--- src/rtl/gzip_pkg.sv ---
// Shared types and header decode for the gzip block sequencer.
// Header BTYPE is only consumed when GZIP_SEQ_HDR_BTYPE_EN is defined.
package gzip_pkg;

  typedef enum logic [2:0] {
    IDLE,
    HDR_RD,
    HDR_LAT,
    WORD_RD,
    WORD_LAT,
    SEND,
    WAIT_DONE,
    DONE
  } seq_state_e;

  localparam logic [1:0] NO_COMPRESSION = 2'b00;
  localparam logic [1:0] FIXED_HUFFMAN  = 2'b01;

  localparam int HDR_WORD_W    = 32;
  localparam int HDR_LEN_W     = 24;
  localparam int HDR_BFINAL_BIT = 0;
  localparam int HDR_BTYPE_LSB  = 1;

  typedef struct packed {
    logic                 bfinal;
    logic [1:0]           btype;
    logic [HDR_LEN_W-1:0] length;
  } hdr_t;

  // The host writes the length big-endian into the upper three bytes.
  function automatic hdr_t hdr_decode(input logic [HDR_WORD_W-1:0] w);
    hdr_t h;
    h.bfinal = w[HDR_BFINAL_BIT];
    h.btype  = w[HDR_BTYPE_LSB +: 2];
    h.length = {w[15:8], w[23:16], w[31:24]};
    return h;
  endfunction

endpackage

--- src/rtl/gzip_word_unpacker.sv ---
// Holds one FIFO word and presents its bytes, lowest lane first, under
// a valid/ready handshake; the index advances only on an accepted byte.
module gzip_word_unpacker #(
  parameter int DATA_WIDTH = 8,
  parameter int WORD_WIDTH = 32
) (
  input  logic                  clk,
  input  logic                  rst_n,
  input  logic                  load,
  input  logic [WORD_WIDTH-1:0] word_in,
  input  logic                  active,
  input  logic                  byte_ready,
  output logic [DATA_WIDTH-1:0] byte_out,
  output logic                  byte_valid,
  output logic                  byte_fire,
  output logic                  lane_last
);

  localparam int LANES = WORD_WIDTH / DATA_WIDTH;
  localparam int IDX_W = $clog2(LANES);

  logic [WORD_WIDTH-1:0] word_reg;
  logic [IDX_W-1:0]      idx_reg;
  logic [DATA_WIDTH-1:0] lane [LANES];

  genvar gi;
  generate
    for (gi = 0; gi < LANES; gi++) begin : g_lane
      assign lane[gi] = word_reg[gi*DATA_WIDTH +: DATA_WIDTH];
    end
  endgenerate

  assign byte_valid = active;
  assign byte_fire  = active && byte_ready;
  assign byte_out   = active ? lane[idx_reg] : '0;
  assign lane_last  = (idx_reg == IDX_W'(LANES - 1));

  always_ff @(posedge clk or negedge rst_n) begin
    if (!rst_n) begin
      word_reg <= '0;
      idx_reg  <= '0;
    end else if (load) begin
      word_reg <= word_in;
      idx_reg  <= '0;
    end else if (byte_fire) begin
      idx_reg  <= idx_reg + IDX_W'(1);
    end
  end

endmodule

--- src/rtl/gzip_block_sequencer.sv ---
// Block front-end: pops header and data words, streams bytes tagged per block.
// GZIP_SEQ_HDR_BTYPE_EN: take BTYPE from header bits [2:1] instead of btype_in.
module gzip_block_sequencer
  import gzip_pkg::*;
#(
  parameter int DATA_WIDTH = 8,
  parameter int WORD_WIDTH = 32,
  parameter int LEN_WIDTH  = 24
) (
  input  logic                  clk,
  input  logic                  rst_n,
  input  logic [1:0]            btype_in,
  input  logic                  empty_in_fifo,
  input  logic [WORD_WIDTH-1:0] dout_in_fifo,
  output logic                  rd_en_fifo_in,
  output logic [DATA_WIDTH-1:0] byte_out,
  output logic                  byte_valid,
  input  logic                  byte_ready,
  output logic                  block_start,
  output logic                  block_last,
  output logic                  bfinal_out,
  output logic [1:0]            btype_out,
  input  logic                  block_done_in,
  output logic                  err_len,
  output logic                  busy,
  output logic                  stream_done
);

  seq_state_e           state_reg, state_next;
  logic [LEN_WIDTH-1:0] remaining_reg, remaining_next;
  logic                 bfinal_reg, bfinal_next;
  logic [1:0]           btype_reg, btype_next;
  logic                 block_start_reg, block_start_next;
  logic                 err_len_reg, err_len_next;
  logic                 pop_req, load_word, byte_fire, lane_last;
  logic                 unused_hdr;
  hdr_t                 hdr;

  assign hdr = hdr_decode(dout_in_fifo);

`ifdef GZIP_SEQ_HDR_BTYPE_EN
  assign unused_hdr = ^{btype_in};
`else
  assign unused_hdr = ^{hdr.btype};
`endif

  gzip_word_unpacker #(
    .DATA_WIDTH(DATA_WIDTH),
    .WORD_WIDTH(WORD_WIDTH)
  ) u_unpacker (
    .clk       (clk),
    .rst_n     (rst_n),
    .load      (load_word),
    .word_in   (dout_in_fifo),
    .active    (state_reg == SEND),
    .byte_ready(byte_ready),
    .byte_out  (byte_out),
    .byte_valid(byte_valid),
    .byte_fire (byte_fire),
    .lane_last (lane_last)
  );

  always_ff @(posedge clk or negedge rst_n) begin
    if (!rst_n) begin
      state_reg       <= IDLE;
      remaining_reg   <= '0;
      bfinal_reg      <= 1'b0;
      btype_reg       <= 2'b00;
      block_start_reg <= 1'b0;
      err_len_reg     <= 1'b0;
    end else begin
      state_reg       <= state_next;
      remaining_reg   <= remaining_next;
      bfinal_reg      <= bfinal_next;
      btype_reg       <= btype_next;
      block_start_reg <= block_start_next;
      err_len_reg     <= err_len_next;
    end
  end

  always_comb begin
    state_next       = state_reg;
    remaining_next   = remaining_reg;
    bfinal_next      = bfinal_reg;
    btype_next       = btype_reg;
    block_start_next = 1'b0;
    err_len_next     = 1'b0;
    pop_req          = 1'b0;
    load_word        = 1'b0;
    case (state_reg)
      IDLE: begin
        if (!empty_in_fifo) begin
          pop_req    = 1'b1;
          state_next = HDR_RD;
        end
      end
      HDR_RD: state_next = HDR_LAT;
      HDR_LAT: begin
        bfinal_next    = hdr.bfinal;
`ifdef GZIP_SEQ_HDR_BTYPE_EN
        btype_next     = hdr.btype;
`else
        btype_next     = btype_in;
`endif
        remaining_next = LEN_WIDTH'(hdr.length);
        if (hdr.length == '0) begin
          err_len_next = 1'b1;
          state_next   = IDLE;
        end else begin
          block_start_next = 1'b1;
          state_next       = WORD_RD;
        end
      end
      WORD_RD: begin
        if (!empty_in_fifo) begin
          pop_req    = 1'b1;
          state_next = WORD_LAT;
        end
      end
      WORD_LAT: begin
        load_word  = 1'b1;
        state_next = SEND;
      end
      SEND: begin
        // Leftover lanes after the final byte are padding and are dropped.
        if (byte_fire) begin
          remaining_next = remaining_reg - LEN_WIDTH'(1);
          if (remaining_reg == LEN_WIDTH'(1)) begin
            state_next = WAIT_DONE;
          end else if (lane_last) begin
            state_next = WORD_RD;
          end
        end
      end
      WAIT_DONE: begin
        if (block_done_in) begin
          state_next = bfinal_reg ? DONE : IDLE;
        end
      end
      DONE:    state_next = DONE;
      default: state_next = IDLE;
    endcase
  end

  // Gate the pop with reset so a non-empty FIFO is never popped during reset.
  assign rd_en_fifo_in = pop_req && rst_n;
  assign block_last    = (state_reg == SEND) && (remaining_reg == LEN_WIDTH'(1));
  assign block_start   = block_start_reg;
  assign err_len       = err_len_reg;
  assign bfinal_out    = bfinal_reg;
  assign btype_out     = btype_reg;
  assign busy          = (state_reg != IDLE) && (state_reg != DONE);
  assign stream_done   = (state_reg == DONE);

endmodule

--- config.mk ---
export PLATFORM = asap7
export DESIGN_NAME = gzip_block_sequencer
export DESIGN_NICKNAME = d
export VERILOG_FILES = /design/src/rtl/gzip_pkg.sv /design/src/rtl/gzip_word_unpacker.sv /design/src/rtl/gzip_block_sequencer.sv
export SDC_FILE = /design/constraint.sdc
export NUM_CORES = 1
export LEC_CHECK = 0
export ABC_AREA = 1
export BUFFER_PORTS_ARGS = -buffer_cell BUFx2_ASAP7_75t_R
export CORE_UTILIZATION = 47
export CORNER = WC
export DETAILED_ROUTE_END_ITERATION = 7
export GPL_ROUTABILITY_DRIVEN = 0
export PLACE_DENSITY = 0.68
export SKIP_LAST_GASP = 1
export SYNTH_ARGS = -nofsm -noshare
export SYNTH_HDL_FRONTEND = slang
export SYNTH_SLANG_ARGS = --single-unit
--- constraint.sdc ---
# times in ps, capacitances in fF
create_clock -name clk -period 480 [get_ports clk]
set_clock_uncertainty 5 [all_clocks]
set_input_delay 48 -clock clk [delete_from_list [all_inputs] [get_ports clk]]
set_output_delay 48 -clock clk [all_outputs]
set_load 5 [all_outputs]
# Yosys cells after proc, flatten, opt, wreduce, memory -nomap -nowiden
# Cells that the tools add are included.
# W data, S select, Z words.
# word_totals
ff_bits,66
output_inout_bits,18
elab_cells,63
# classes
addsub,2
n_lt_le_gt_ge,1
n_eq_ne,15
muxes,24
n_bitwise,1
n_reduce_logical,12
# op_table
op,count
$pmux W24 S2,1
$eq A24 B1 Y1 const B,1
$logic_not A24 Y1,1
$mux W24,1
$mux W8,3
$pmux W3 S8,1
$sub A24 B1 Y24 const B,1
$mux W3,7
$bmux W8 S2,1
$eq A3 B3 Y1 const B,4
$ne A2 B2 Y1 const B,4
$mux W1,7
$eq A3 B2 Y1 const B,2
$mux W2,3
$ne A3 B3 Y1 const B,2
$reduce_and A5 Y1,1
$logic_and A1 B1 Y1,4
$reduce_bool A2 Y1,2
$eq A3 B1 Y1 const B,1
$ge A3 B3 Y1 const B,1
$logic_not A3 Y1,1
$not A2 Y3,1
$reduce_bool A3 Y1,1
$add A2 B1 Y2 const B,1
other kinds (3),3

# Longest topological paths before layout
# Gate-level depths: netlist (run 1).
# depth
ltp_word,5
mapped_depth,9
mapped_depth_nobuf,9

# Cells and area by module
# From an unflattened synthesis (run 1), not the netlist that was laid out.
# unflattened
cells_unflattened,482
hier_area_um2,63.962
# by_module_without_submodules
module,n_inst,cells_each,area_per_inst_um2
gzip_block_sequencer,1,301,36.887
gzip_word_unpacker,1,181,27.075

# Least setup slack after synthesis (run 1)
# No wires, ideal clock.
# synth_path
kind,register -> output
start,register state_reg[0]
end,output port block_last
arrival_time_ps,411.3
path_slack_ps,15.7
stages_incl_launch_ff,7
n_path_buf,2
cell_sequence,DFFASRHQNx1 > INVx2 > NAND2x2 > NOR2x2 > BUFx3 > BUFx3 > AND5x1
# synth_between
elab_chain_len,2
# synth_rtl
element,line,rtl
"start, declared",gzip_block_sequencer.sv:29,"seq_state_e state_reg, state_next;"
"start signal, assigned",gzip_block_sequencer.sv:72,state_reg <= state_next;
$eq A3 B3 Y1,-,
named net byte_valid,gzip_block_sequencer.sv:17,"output logic byte_valid,"
$logic_and A1 B1 Y1,gzip_block_sequencer.sv:147,assign block_last = (state_reg == SEND) && (remaining_reg == LEN_WIDTH'(1));
"end, declared",gzip_block_sequencer.sv:20,"output logic block_last,"
# The timed path passes the listed nets, and every way through them passes these cells.

# Worst setup path in the final report (run 1)
# layout_path
start,register state_reg[0]
end,output port block_last
# layout_between
elab_chain_len,2
# layout_rtl
element,line
$eq A3 B3 Y1,gzip_block_sequencer.sv:147
$logic_and A1 B1 Y1,gzip_block_sequencer.sv:147
# Every way passes these cells.

==> flow_summary.yaml, run 1 <==
layout:
  largest_reg_flops: 32
  area_growth_pct: 25.8
  drive_above_1_share_pct: 32.0
  fin_util_pct: 61.0
  fin_area_sq_um: 80.0
  stdcell_count: 769
  nFillCells: 749
  n_antenna_cell: 0
  fin_nets: 719
timing:
  fmax_ghz: 2.12
  rsz0062_at_grt: "true"
  finalSetupViolCount: 0
  finalWorstSetupSlack_ps: 8.85
  period_share_pct: 98.2
  final_hold_viol_count: 0
  worst_slew_pin_slew_ps: 220
  slew_headroom_pct: 31.2
  maxSlewViolCount: 0
  timing.final.crit_period_ps: 471
power:
  intPower_w: 0.000456
  p_per_area_mw_per_mm2: 10000
  pwr-share-clk_pct: 11.5
  p_sw_share_pct: 43.1
  leakagePower_nw: 778
  vdd_ir_drop_max_uv: 3120
  p_sw_w: 0.000346
  pwr-share-seq_pct: 32.0
  combPwrFrac_pct: 56.5
synthesis:
  yosysWarningCount: 1
  synth_xor_area_share_pct: 0.757
  synth_comb_area_leader: "simple AND/OR/NAND/NOR gates"
  syn_area_sq_um: 63.5
  syn_avg_cell_area_sq_um: 0.133
  synthAdderAreaFrac_pct: 0
  synth_compound_area_share_pct: 24.9
  synth-simple-area-share_pct: 28.2
  synth-seq-area-share_pct: 39.4
  synthCells: 479
  post-synth-top-area-cell: "DFFASRHQNx1"
  ys_seq_elements: 66
  synth_area_leaders: "DFFASRHQNx1 39%, AO21x1 12%, NOR2x1 11%"
  synth_top_area_share_pct: 39.4
  ys_types: 35
die:
  die_area_sq_um: 186
  start_util_pct: 48.5
  die_w_um: 13.6
  fp.dieH_um: 13.6
  ios: 57
  rows: 42
  core_sq_um: 131
critical_path:
  required_ps: 427
  critical_path.max_fanout: 12
  startpoint_type: "flop"
  criticalPathCategory: "flop to primary output"
  end_kind: "primary output"
  cp.arrival_ps: 418
clock_tree:
  cts-root-buf: "BUFx4"
  cts_tree: "built"
  path_clk_slew_ps: 33
  htreeDepth: 3
  insertion_delay_ps: 92
  cts_buffer_depth: 2
  cts_made_buffers: 9
  clock_sinks: 66
routing:
  vias: 4946
  wl_m2_um: 525
  dr.pass1.iters: 3
  ant_nets: 0
  routed_wl_um: 1360
  dr_wl_m3_um: 678
  drc_errors: 0
  wire_per_inst_um: 1.77
  vias_per_cell: 6.43
  dr_wl_m4_um: 113
  drt_iter0_markers: 64
placed_design:
  dp_hpwl_um: 1010
  pre_cts_ws_ps: 28.4
  io_buffers: 56
  placed_area_sq_um: 72.9
  dp.cells: 686
min_path:
  hold_path_class: "primary input to flop"
flow_run:
  cap_violations: 0
outcome:
  outcome: "finished, final reports clean"
grt:
  grt_first_pass_wirelength_um: 2150
  track_usage_pct: 9.22
  grt_pass1_vias: 4485
  overflow: 0
  grt_max_degree: 67
## Yosys cell counts
cell         count
AO21x1          87
NOR2x1          79
DFFASRHQNx1     66
NAND2x1         54
INVx1           42
OAI21x1         24
AOI21x1         18
BUFx2           14
OA21x2          14
NAND3x1         10
AND2x2           9
AND3x1           6
NAND2x2          6
OAI22x1          6
NOR2x2           5
OR2x2            5
BUFx3            4
NOR3x1           4
AND5x1           3
BUFx6f           3
XNOR2x2          3
AND4x1           2
AOI22x1          2
INVx2            2
AO21x2           1
AO22x2           1
AOI211x1         1
BUFx12f          1
BUFx4f           1
INVx3            1
INVx5            1
OA211x2          1
OA22x2           1
OR4x1            1
TIEHIx1          1
## layout make-up
cell class / instances / area, sq um / area share [%]
well taps: 84 / 2.45 / 3.06
flip-flops and latches: 66 / 25.0 / 31.3
inverters: 46 / 2.19 / 2.74
multi-input cells: 343 / 34.3 / 42.9
clock buffers: 13 / 1.47 / 1.84
repair buffers: 148 / 11.4 / 14.3
clock inverters: 3 / 0.248 / 0.310
tie cells: 66 / 2.89 / 3.61
## layer usage
metal	up-vias	part of all wire, %	track usage [%]
M1	1909	-	-
M2	2736	39	21.1
M3	256	50	18.8
M4	45	8.3	2.43
M5	0	2.9	2.67
M6	0	0	0
M7	-	0	0
## layout by cell type (no fill, tap or decap), drive strengths merged
cell	instances
XNOR2	3
OA21	14
BUF	161
DFFASRHQN	66
OR2	5
OAI22	6
AOI21	18
OR4	1
OA211	1
AND3	6
AOI22	2
AND4	2
AND5	3
NOR2	84
AND2	9
AOI211	1
NAND2	60
NOR3	4
TIEHI	66
AO22	1
AO21	88
NAND3	10
INV	49
OA22	1
OAI21	24
## path summary, 6_finish.rpt
path / start / end / slack [ps] / cells past startpoint
worst max-delay path: state_reg[0] / block_last / 9 / 6
worst min-delay path: dout_in_fifo[1] / u_unpacker.word_reg[1] / 6 / 3
worst max register to register: state_reg[1] / remaining_reg[22] / 22 / 9
worst min register to register: remaining_reg[21] / remaining_reg[21] / 82 / 1
max in group asynchronous: rst_n / state_reg[0] / 373 / 3
min in group asynchronous: rst_n / btype_out[1] / 21 / 3
## cells by family (layout without fill, tap and decap cells)
group | count (synthesis) | in the layout
AO/OA/AOI/OAI | 156 | 156
buffers and inverters | 69 | 210
AND/OR/NAND/NOR | 184 | 184
other | 1 | 66
XOR/XNOR | 3 | 3
flip-flops | 66 | 66
## worst max-delay path: stages, from the launching register on
cell and delay, ps:
DFFASRHQNx1 103, INVx2 29, NAND2x2 24, NOR2x2 30, BUFx6f 40, AND5x1 59
BUFx3 40
## repair_timing
item,in CTS,in global routing
gates resized for setup,6,16
setup buffers,2,21
pin swaps,0,2
setup endpoints to repair,10,10
gates cloned,0,0
hold buffers,34,10
hold endpoints to repair,40,19
## power groups by stage
| stage | combinational, W | clock [W] | sequential, W |
|---|---|---|---|
| after floorplan | 0.000365 | 0 | 0.000261 |
| after global placement | 0.000419 | 0 | 0.000261 |
| after detailed placement | 0.000424 | 0 | 0.000262 |
| after CTS | 0.000435 | 0.0000934 | 0.000257 |
| after global routing | 0.000475 | 0.0000981 | 0.000260 |
| final | 0.000453 | 0.0000923 | 0.000257 |
## stage by stage
step                      hold slack [ps]  setup TNS (ps)  total power [W]
after floorplan                      14.8               0         0.000626
after global placement               78.4               0         0.000680
after detailed placement             79.4               0         0.000686
after CTS                           0.847           -26.0         0.000785
after global routing               0.0617           -13.6         0.000833
final                                5.89               0         0.000802
No activity file was read; power rests on OpenSTA's default activity.
==> run 2, diff against run 1 <==
Settings changed: SETUP_SLACK_MARGIN set to 10.0.
==> flow_summary.yaml, run 2 (synthesis results as in run 1) <==
outcome:
  outcome: "finished, final reports clean"
clock_tree:
  clock_sinks: 66
  cts_tree: "built"
  cts_buffer_depth: 2
  cts-root-buf: "BUFx4"
  htreeDepth: 3
  insertion_delay_ps: 92
  path_clk_slew_ps: 33
  cts_made_buffers: 9
power:
  p_sw_w: 0.000352
  p_sw_share_pct: 43.2
  leakagePower_nw: 775
  vdd_ir_drop_max_uv: 3220
  p_per_area_mw_per_mm2: 10100
  pwr-share-clk_pct: 11.3
  combPwrFrac_pct: 57.0
  pwr-share-seq_pct: 31.6
  intPower_w: 0.000462
timing:
  finalSetupViolCount: 0
  rsz0062_at_grt: "true"
  timing.final.crit_period_ps: 456
  final_hold_viol_count: 0
  maxSlewViolCount: 0
  worst_slew_pin_slew_ps: 222
  tns_ps: 0
  fmax_ghz: 2.19
  period_share_pct: 94.9
  slew_headroom_pct: 30.6
routing:
  drt_iter0_markers: 68
  wire_per_inst_um: 1.79
  drc_errors: 0
  dr_wl_m4_um: 110
  routed_wl_um: 1370
  vias_per_cell: 6.44
  wl_m2_um: 527
  dr.pass1.iters: 3
  routed.top_layer: "M5"
  ant_nets: 0
  vias: 4946
  dr_wl_m3_um: 692
layout:
  area_growth_pct: 26.5
  drive_above_1_share_pct: 32.7
  fin_nets: 718
  final_cell_mix: "127 x BUFx2, 86 x AO21x1, 76 x NOR2x1, 66 x DFFASRHQNx1, 66 x TIEHIx1"
  final_common_cell: "BUFx2"
  largest_reg_flops: 32
  fin_util_pct: 61.3
  n_antenna_cell: 0
  nFillCells: 733
placed_design:
  io_buffers: 56
  dp_hpwl_um: 1010
die:
  core_sq_um: 131
  die_w_um: 13.6
  die_area_sq_um: 186
  fp.dieH_um: 13.6
  rows: 42
  start_util_pct: 48.5
  ios: 57
flow_run:
  cap_violations: 0
critical_path:
  required_ps: 427
  reg2regPathDepth: 9
  critical_path.max_fanout: 5
  end_kind: "primary output"
  startpoint_type: "flop"
  cp.arrival_ps: 403
  criticalPathCategory: "flop to primary output"
grt:
  grt_max_degree: 67
  track_usage_pct: 9.38
  grt_first_pass_wirelength_um: 2190
  overflow: 0
  grt_pass1_vias: 4548
min_path:
  hold_path_class: "primary input to flop"
  whs_path_depth: 3
run 2: cell count changes in the layout (fill, tap and decap cells not counted), sizes merged:
cell	before	now
BUF	161	160
run 2: final timing paths:
check / end / from / slack, ps
min in group asynchronous: u_unpacker.word_reg[17] / rst_n / 21
worst min-delay path: u_unpacker.word_reg[1] / dout_in_fifo[1] / 6
worst max-delay path: block_last / remaining_reg[10] / 24
worst min register to register: remaining_reg[7] / remaining_reg[7] / 82
worst max register to register: state_reg[0] / remaining_reg[20] / 25
max in group asynchronous: remaining_reg[6] / rst_n / 374
run 2: cell type report:
| cell class | count | area [sq um] | share of cell area, % |
|---|---|---|---|
| Clock buffer | 13 | 1.47 | 1.83 |
| Tap cell | 84 | 2.45 | 3.05 |
| Inverter | 46 | 2.20 | 2.74 |
| Clock inverter | 3 | 0.248 | 0.308 |
| Multi-Input combinational cell | 343 | 34.7 | 43.2 |
| Sequential cell | 66 | 25.0 | 31.1 |
| Timing Repair Buffer | 147 | 11.4 | 14.2 |
| Tie cell | 66 | 2.89 | 3.59 |
run 2: per-layer routing:
| layer | vias to the layer above | global-route usage (%) |
|---|---|---|
| M5 | 0 | 2.77 |
| M1 | 1907 | - |
| M3 | 246 | 19.2 |
| M4 | 46 | 2.47 |
| M2 | 2747 | 21.3 |
| M6 | 0 | 0 |
| M7 | - | 0 |
run 2: worst max-delay path: stages, from the launching register on:
cell and delay (ps):
DFFASRHQNx1 108, NAND2x1 46, NOR2x2 38, AND2x2 40, AND5x2 42, BUFx3 36
run 2: power by group through the flow:
stage	combinational [W]	clock [W]	sequential, W
2_1_floorplan	0.000365	0	0.000261
3_3_place_gp	0.000419	0	0.000261
3_5_place_dp	0.000424	0	0.000262
4_1_cts	0.000445	0.0000934	0.000256
5_1_grt	0.000486	0.0000981	0.000261
6_report	0.000465	0.0000924	0.000257
run 2: repair_timing:
| action | in CTS | in global routing |
|---|---|---|
| setup buffers | 9 | 13 |
| hold endpoints to repair | 40 | 19 |
| setup endpoints to repair | 10 | 12 |
| hold buffers | 34 | 10 |
| pin swaps | 2 | 8 |
| resized for setup | 13 | 19 |
run 2: stage by stage:
step	instances	setup WS, ps	total power, W	instance area [sq um]	hold WS (ps)
finish	768	24.4	0.000814	80.4	5.57
global route	768	8.37	0.000845	80.4	0.0617
CTS	745	10.2	0.000794	78.1	0.847
detailed placement	686	28.4	0.000686	72.9	79.4
global placement	686	33.6	0.000680	72.9	78.4
floorplan	544	15.7	0.000626	66.4	14.8
==> run 3, diff against run 2 <==
Settings changed: REMOVE_ABC_BUFFERS set to 1.
Clock period 480 ps to 490 ps, I/O delays scaled along.
==> flow_summary.yaml, run 3 (synthesis results as in run 1) <==
outcome:
  outcome: "finished, violations left"
  violations: "hold timing"
grt:
  grt_first_pass_wirelength_um: 2210
  grt.busiest_layer: "M2"
  use_m2_pct: 21.9
  track_usage_pct: 9.49
  grt_pass1_vias: 4555
  grt_max_degree: 67
  gr-usage-m4_pct: 1.97
  overflow: 0
  grtUsagem3_pct: 18.9
placed_design:
  dp_hpwl_um: 973
  io_buffers: 56
  dp.cells: 682
routing:
  routed_wl_um: 1370
  wire_per_inst_um: 1.82
  ant_nets: 0
  wl_m2_um: 517
  drt_iter0_markers: 134
  vias_per_cell: 6.36
  dr.pass1.iters: 3
  drc_errors: 0
  vias: 4784
  dr_wl_m3_um: 682
  dr_wl_m4_um: 112
critical_path:
  cp.arrival_ps: 410
  critical_path.max_fanout: 3
  required_ps: 436
  criticalPathCategory: "flop to primary output"
  critical_path.max_stage_delay_ps: 106
  crit_path_start: "remaining_reg[0]"
  crit_chain: "INVx1, NAND2x1, NOR2x1, AND3x1, AND5x1, BUFx3"
  end_kind: "primary output"
  slowest_stage: "DFFASRHQNx1"
  reg2reg_from: "state_reg[1]"
  startpoint_type: "flop"
timing:
  finalSetupViolCount: 0
  period_share_pct: 94.8
  worst_slew_pin_slew_ps: 226
  final_hold_viol_count: 1
  fmax_ghz: 2.15
  slew_headroom_pct: 29.4
  maxSlewViolCount: 0
  hold_slack_ps: -1.99
  timing.final.crit_period_ps: 464
  rsz0062_at_grt: "true"
  tns_ps: 0
die:
  core_sq_um: 131
  start_util_pct: 48.5
  fp.dieH_um: 13.6
  ios: 57
  die_area_sq_um: 186
  rows: 42
  die_w_um: 13.6
clock_tree:
  cts_made_buffers: 9
  cts_buffer_depth: 2
  insertion_delay_ps: 92
  clock_sinks: 66
  cts_tree: "built"
  cts-root-buf: "BUFx4"
  path_clk_slew_ps: 32
  htreeDepth: 3
layout:
  stdcell_count: 752
  final_common_cell: "BUFx2"
  fin_nets: 703
  area_growth_pct: 24.3
  final_cell_mix: "113 x BUFx2, 86 x AO21x1, 77 x NOR2x1, 66 x DFFASRHQNx1, 66 x TIEHIx1"
  drive_above_1_share_pct: 30.2
  n_antenna_cell: 0
  largest_reg_flops: 32
flow_run:
  cap_violations: 0
power:
  leakagePower_nw: 764
  p_per_area_mw_per_mm2: 9940
  vdd_ir_drop_max_uv: 3240
min_path:
  hold_path_class: "primary input to asynchronous set/reset pin"
-- run 3: final timing paths --
kind / slack, ps / cells past startpoint / endpoint
worst max-delay path: 26 / 6 / block_last
worst min-delay path: -2 / 2 / block_start
worst max register to register: 39 / 8 / remaining_reg[8]
worst min register to register: 81 / 1 / remaining_reg[7]
max in group asynchronous: 404 / 2 / remaining_reg[16]
min in group clk: 5 / 3 / u_unpacker.word_reg[3]
-- run 3: cell type report --
| class | count | area [sq um] |
|---|---|---|
| multi-input cells | 343 | 34.3 |
| inverters | 46 | 2.16 |
| well taps | 84 | 2.45 |
| flip-flops and latches | 66 | 25.0 |
| repair buffers | 132 | 10.4 |
| clock buffers | 14 | 1.72 |
| fillers | 726 | 52.1 |
| clock inverters | 1 | 0.0729 |
| tie cells | 66 | 2.89 |
-- run 3: per-stage QoR --
step	util [%]	power [W]	hold WS [ps]	setup slack [ps]	area, sq um
floorplan	-	0.000599	15.8	-235	64.2
finish	60.3	0.000785	-1.99	25.6	79.0
global placement	55.4	0.000661	79.3	34.4	72.6
detailed placement	55.4	0.000666	78.3	32.0	72.6
CTS	59.4	0.000774	2.48	10.1	77.8
global route	60.3	0.000818	-1.30	6.57	79.0
-- run 3: critical path: cells and delay by family, from the launching register on --
kind,cells,cell delay (ps)
buf+inv,2,70
simple gates,4,143
flops,1,106
-- run 3: metal layers --
metal	up-vias	share of wire, %
M1	1876	-
M2	2622	38
M3	240	50
M4	46	8.2
M5	0	4.2
M6	0	0
M7	-	0
-- run 3: power breakdown --
part | internal (W) | switching, W | total, W
Clock | 0.0000506 | 0.0000433 | 0.0000939
Combinational | 0.000195 | 0.000246 | 0.000441
Sequential | 0.000205 | 0.0000447 | 0.000250
Total | 0.000451 | 0.000334 | 0.000785
-- run 3: what timing repair did --
action,CTS,global route
gates cloned,1,0
endpoints found under the hold margin,40,1
gates resized for setup,17,2
hold buffers,34,1
setup buffers,6,13
pin swaps,1,3
endpoints found under the setup margin,9,9
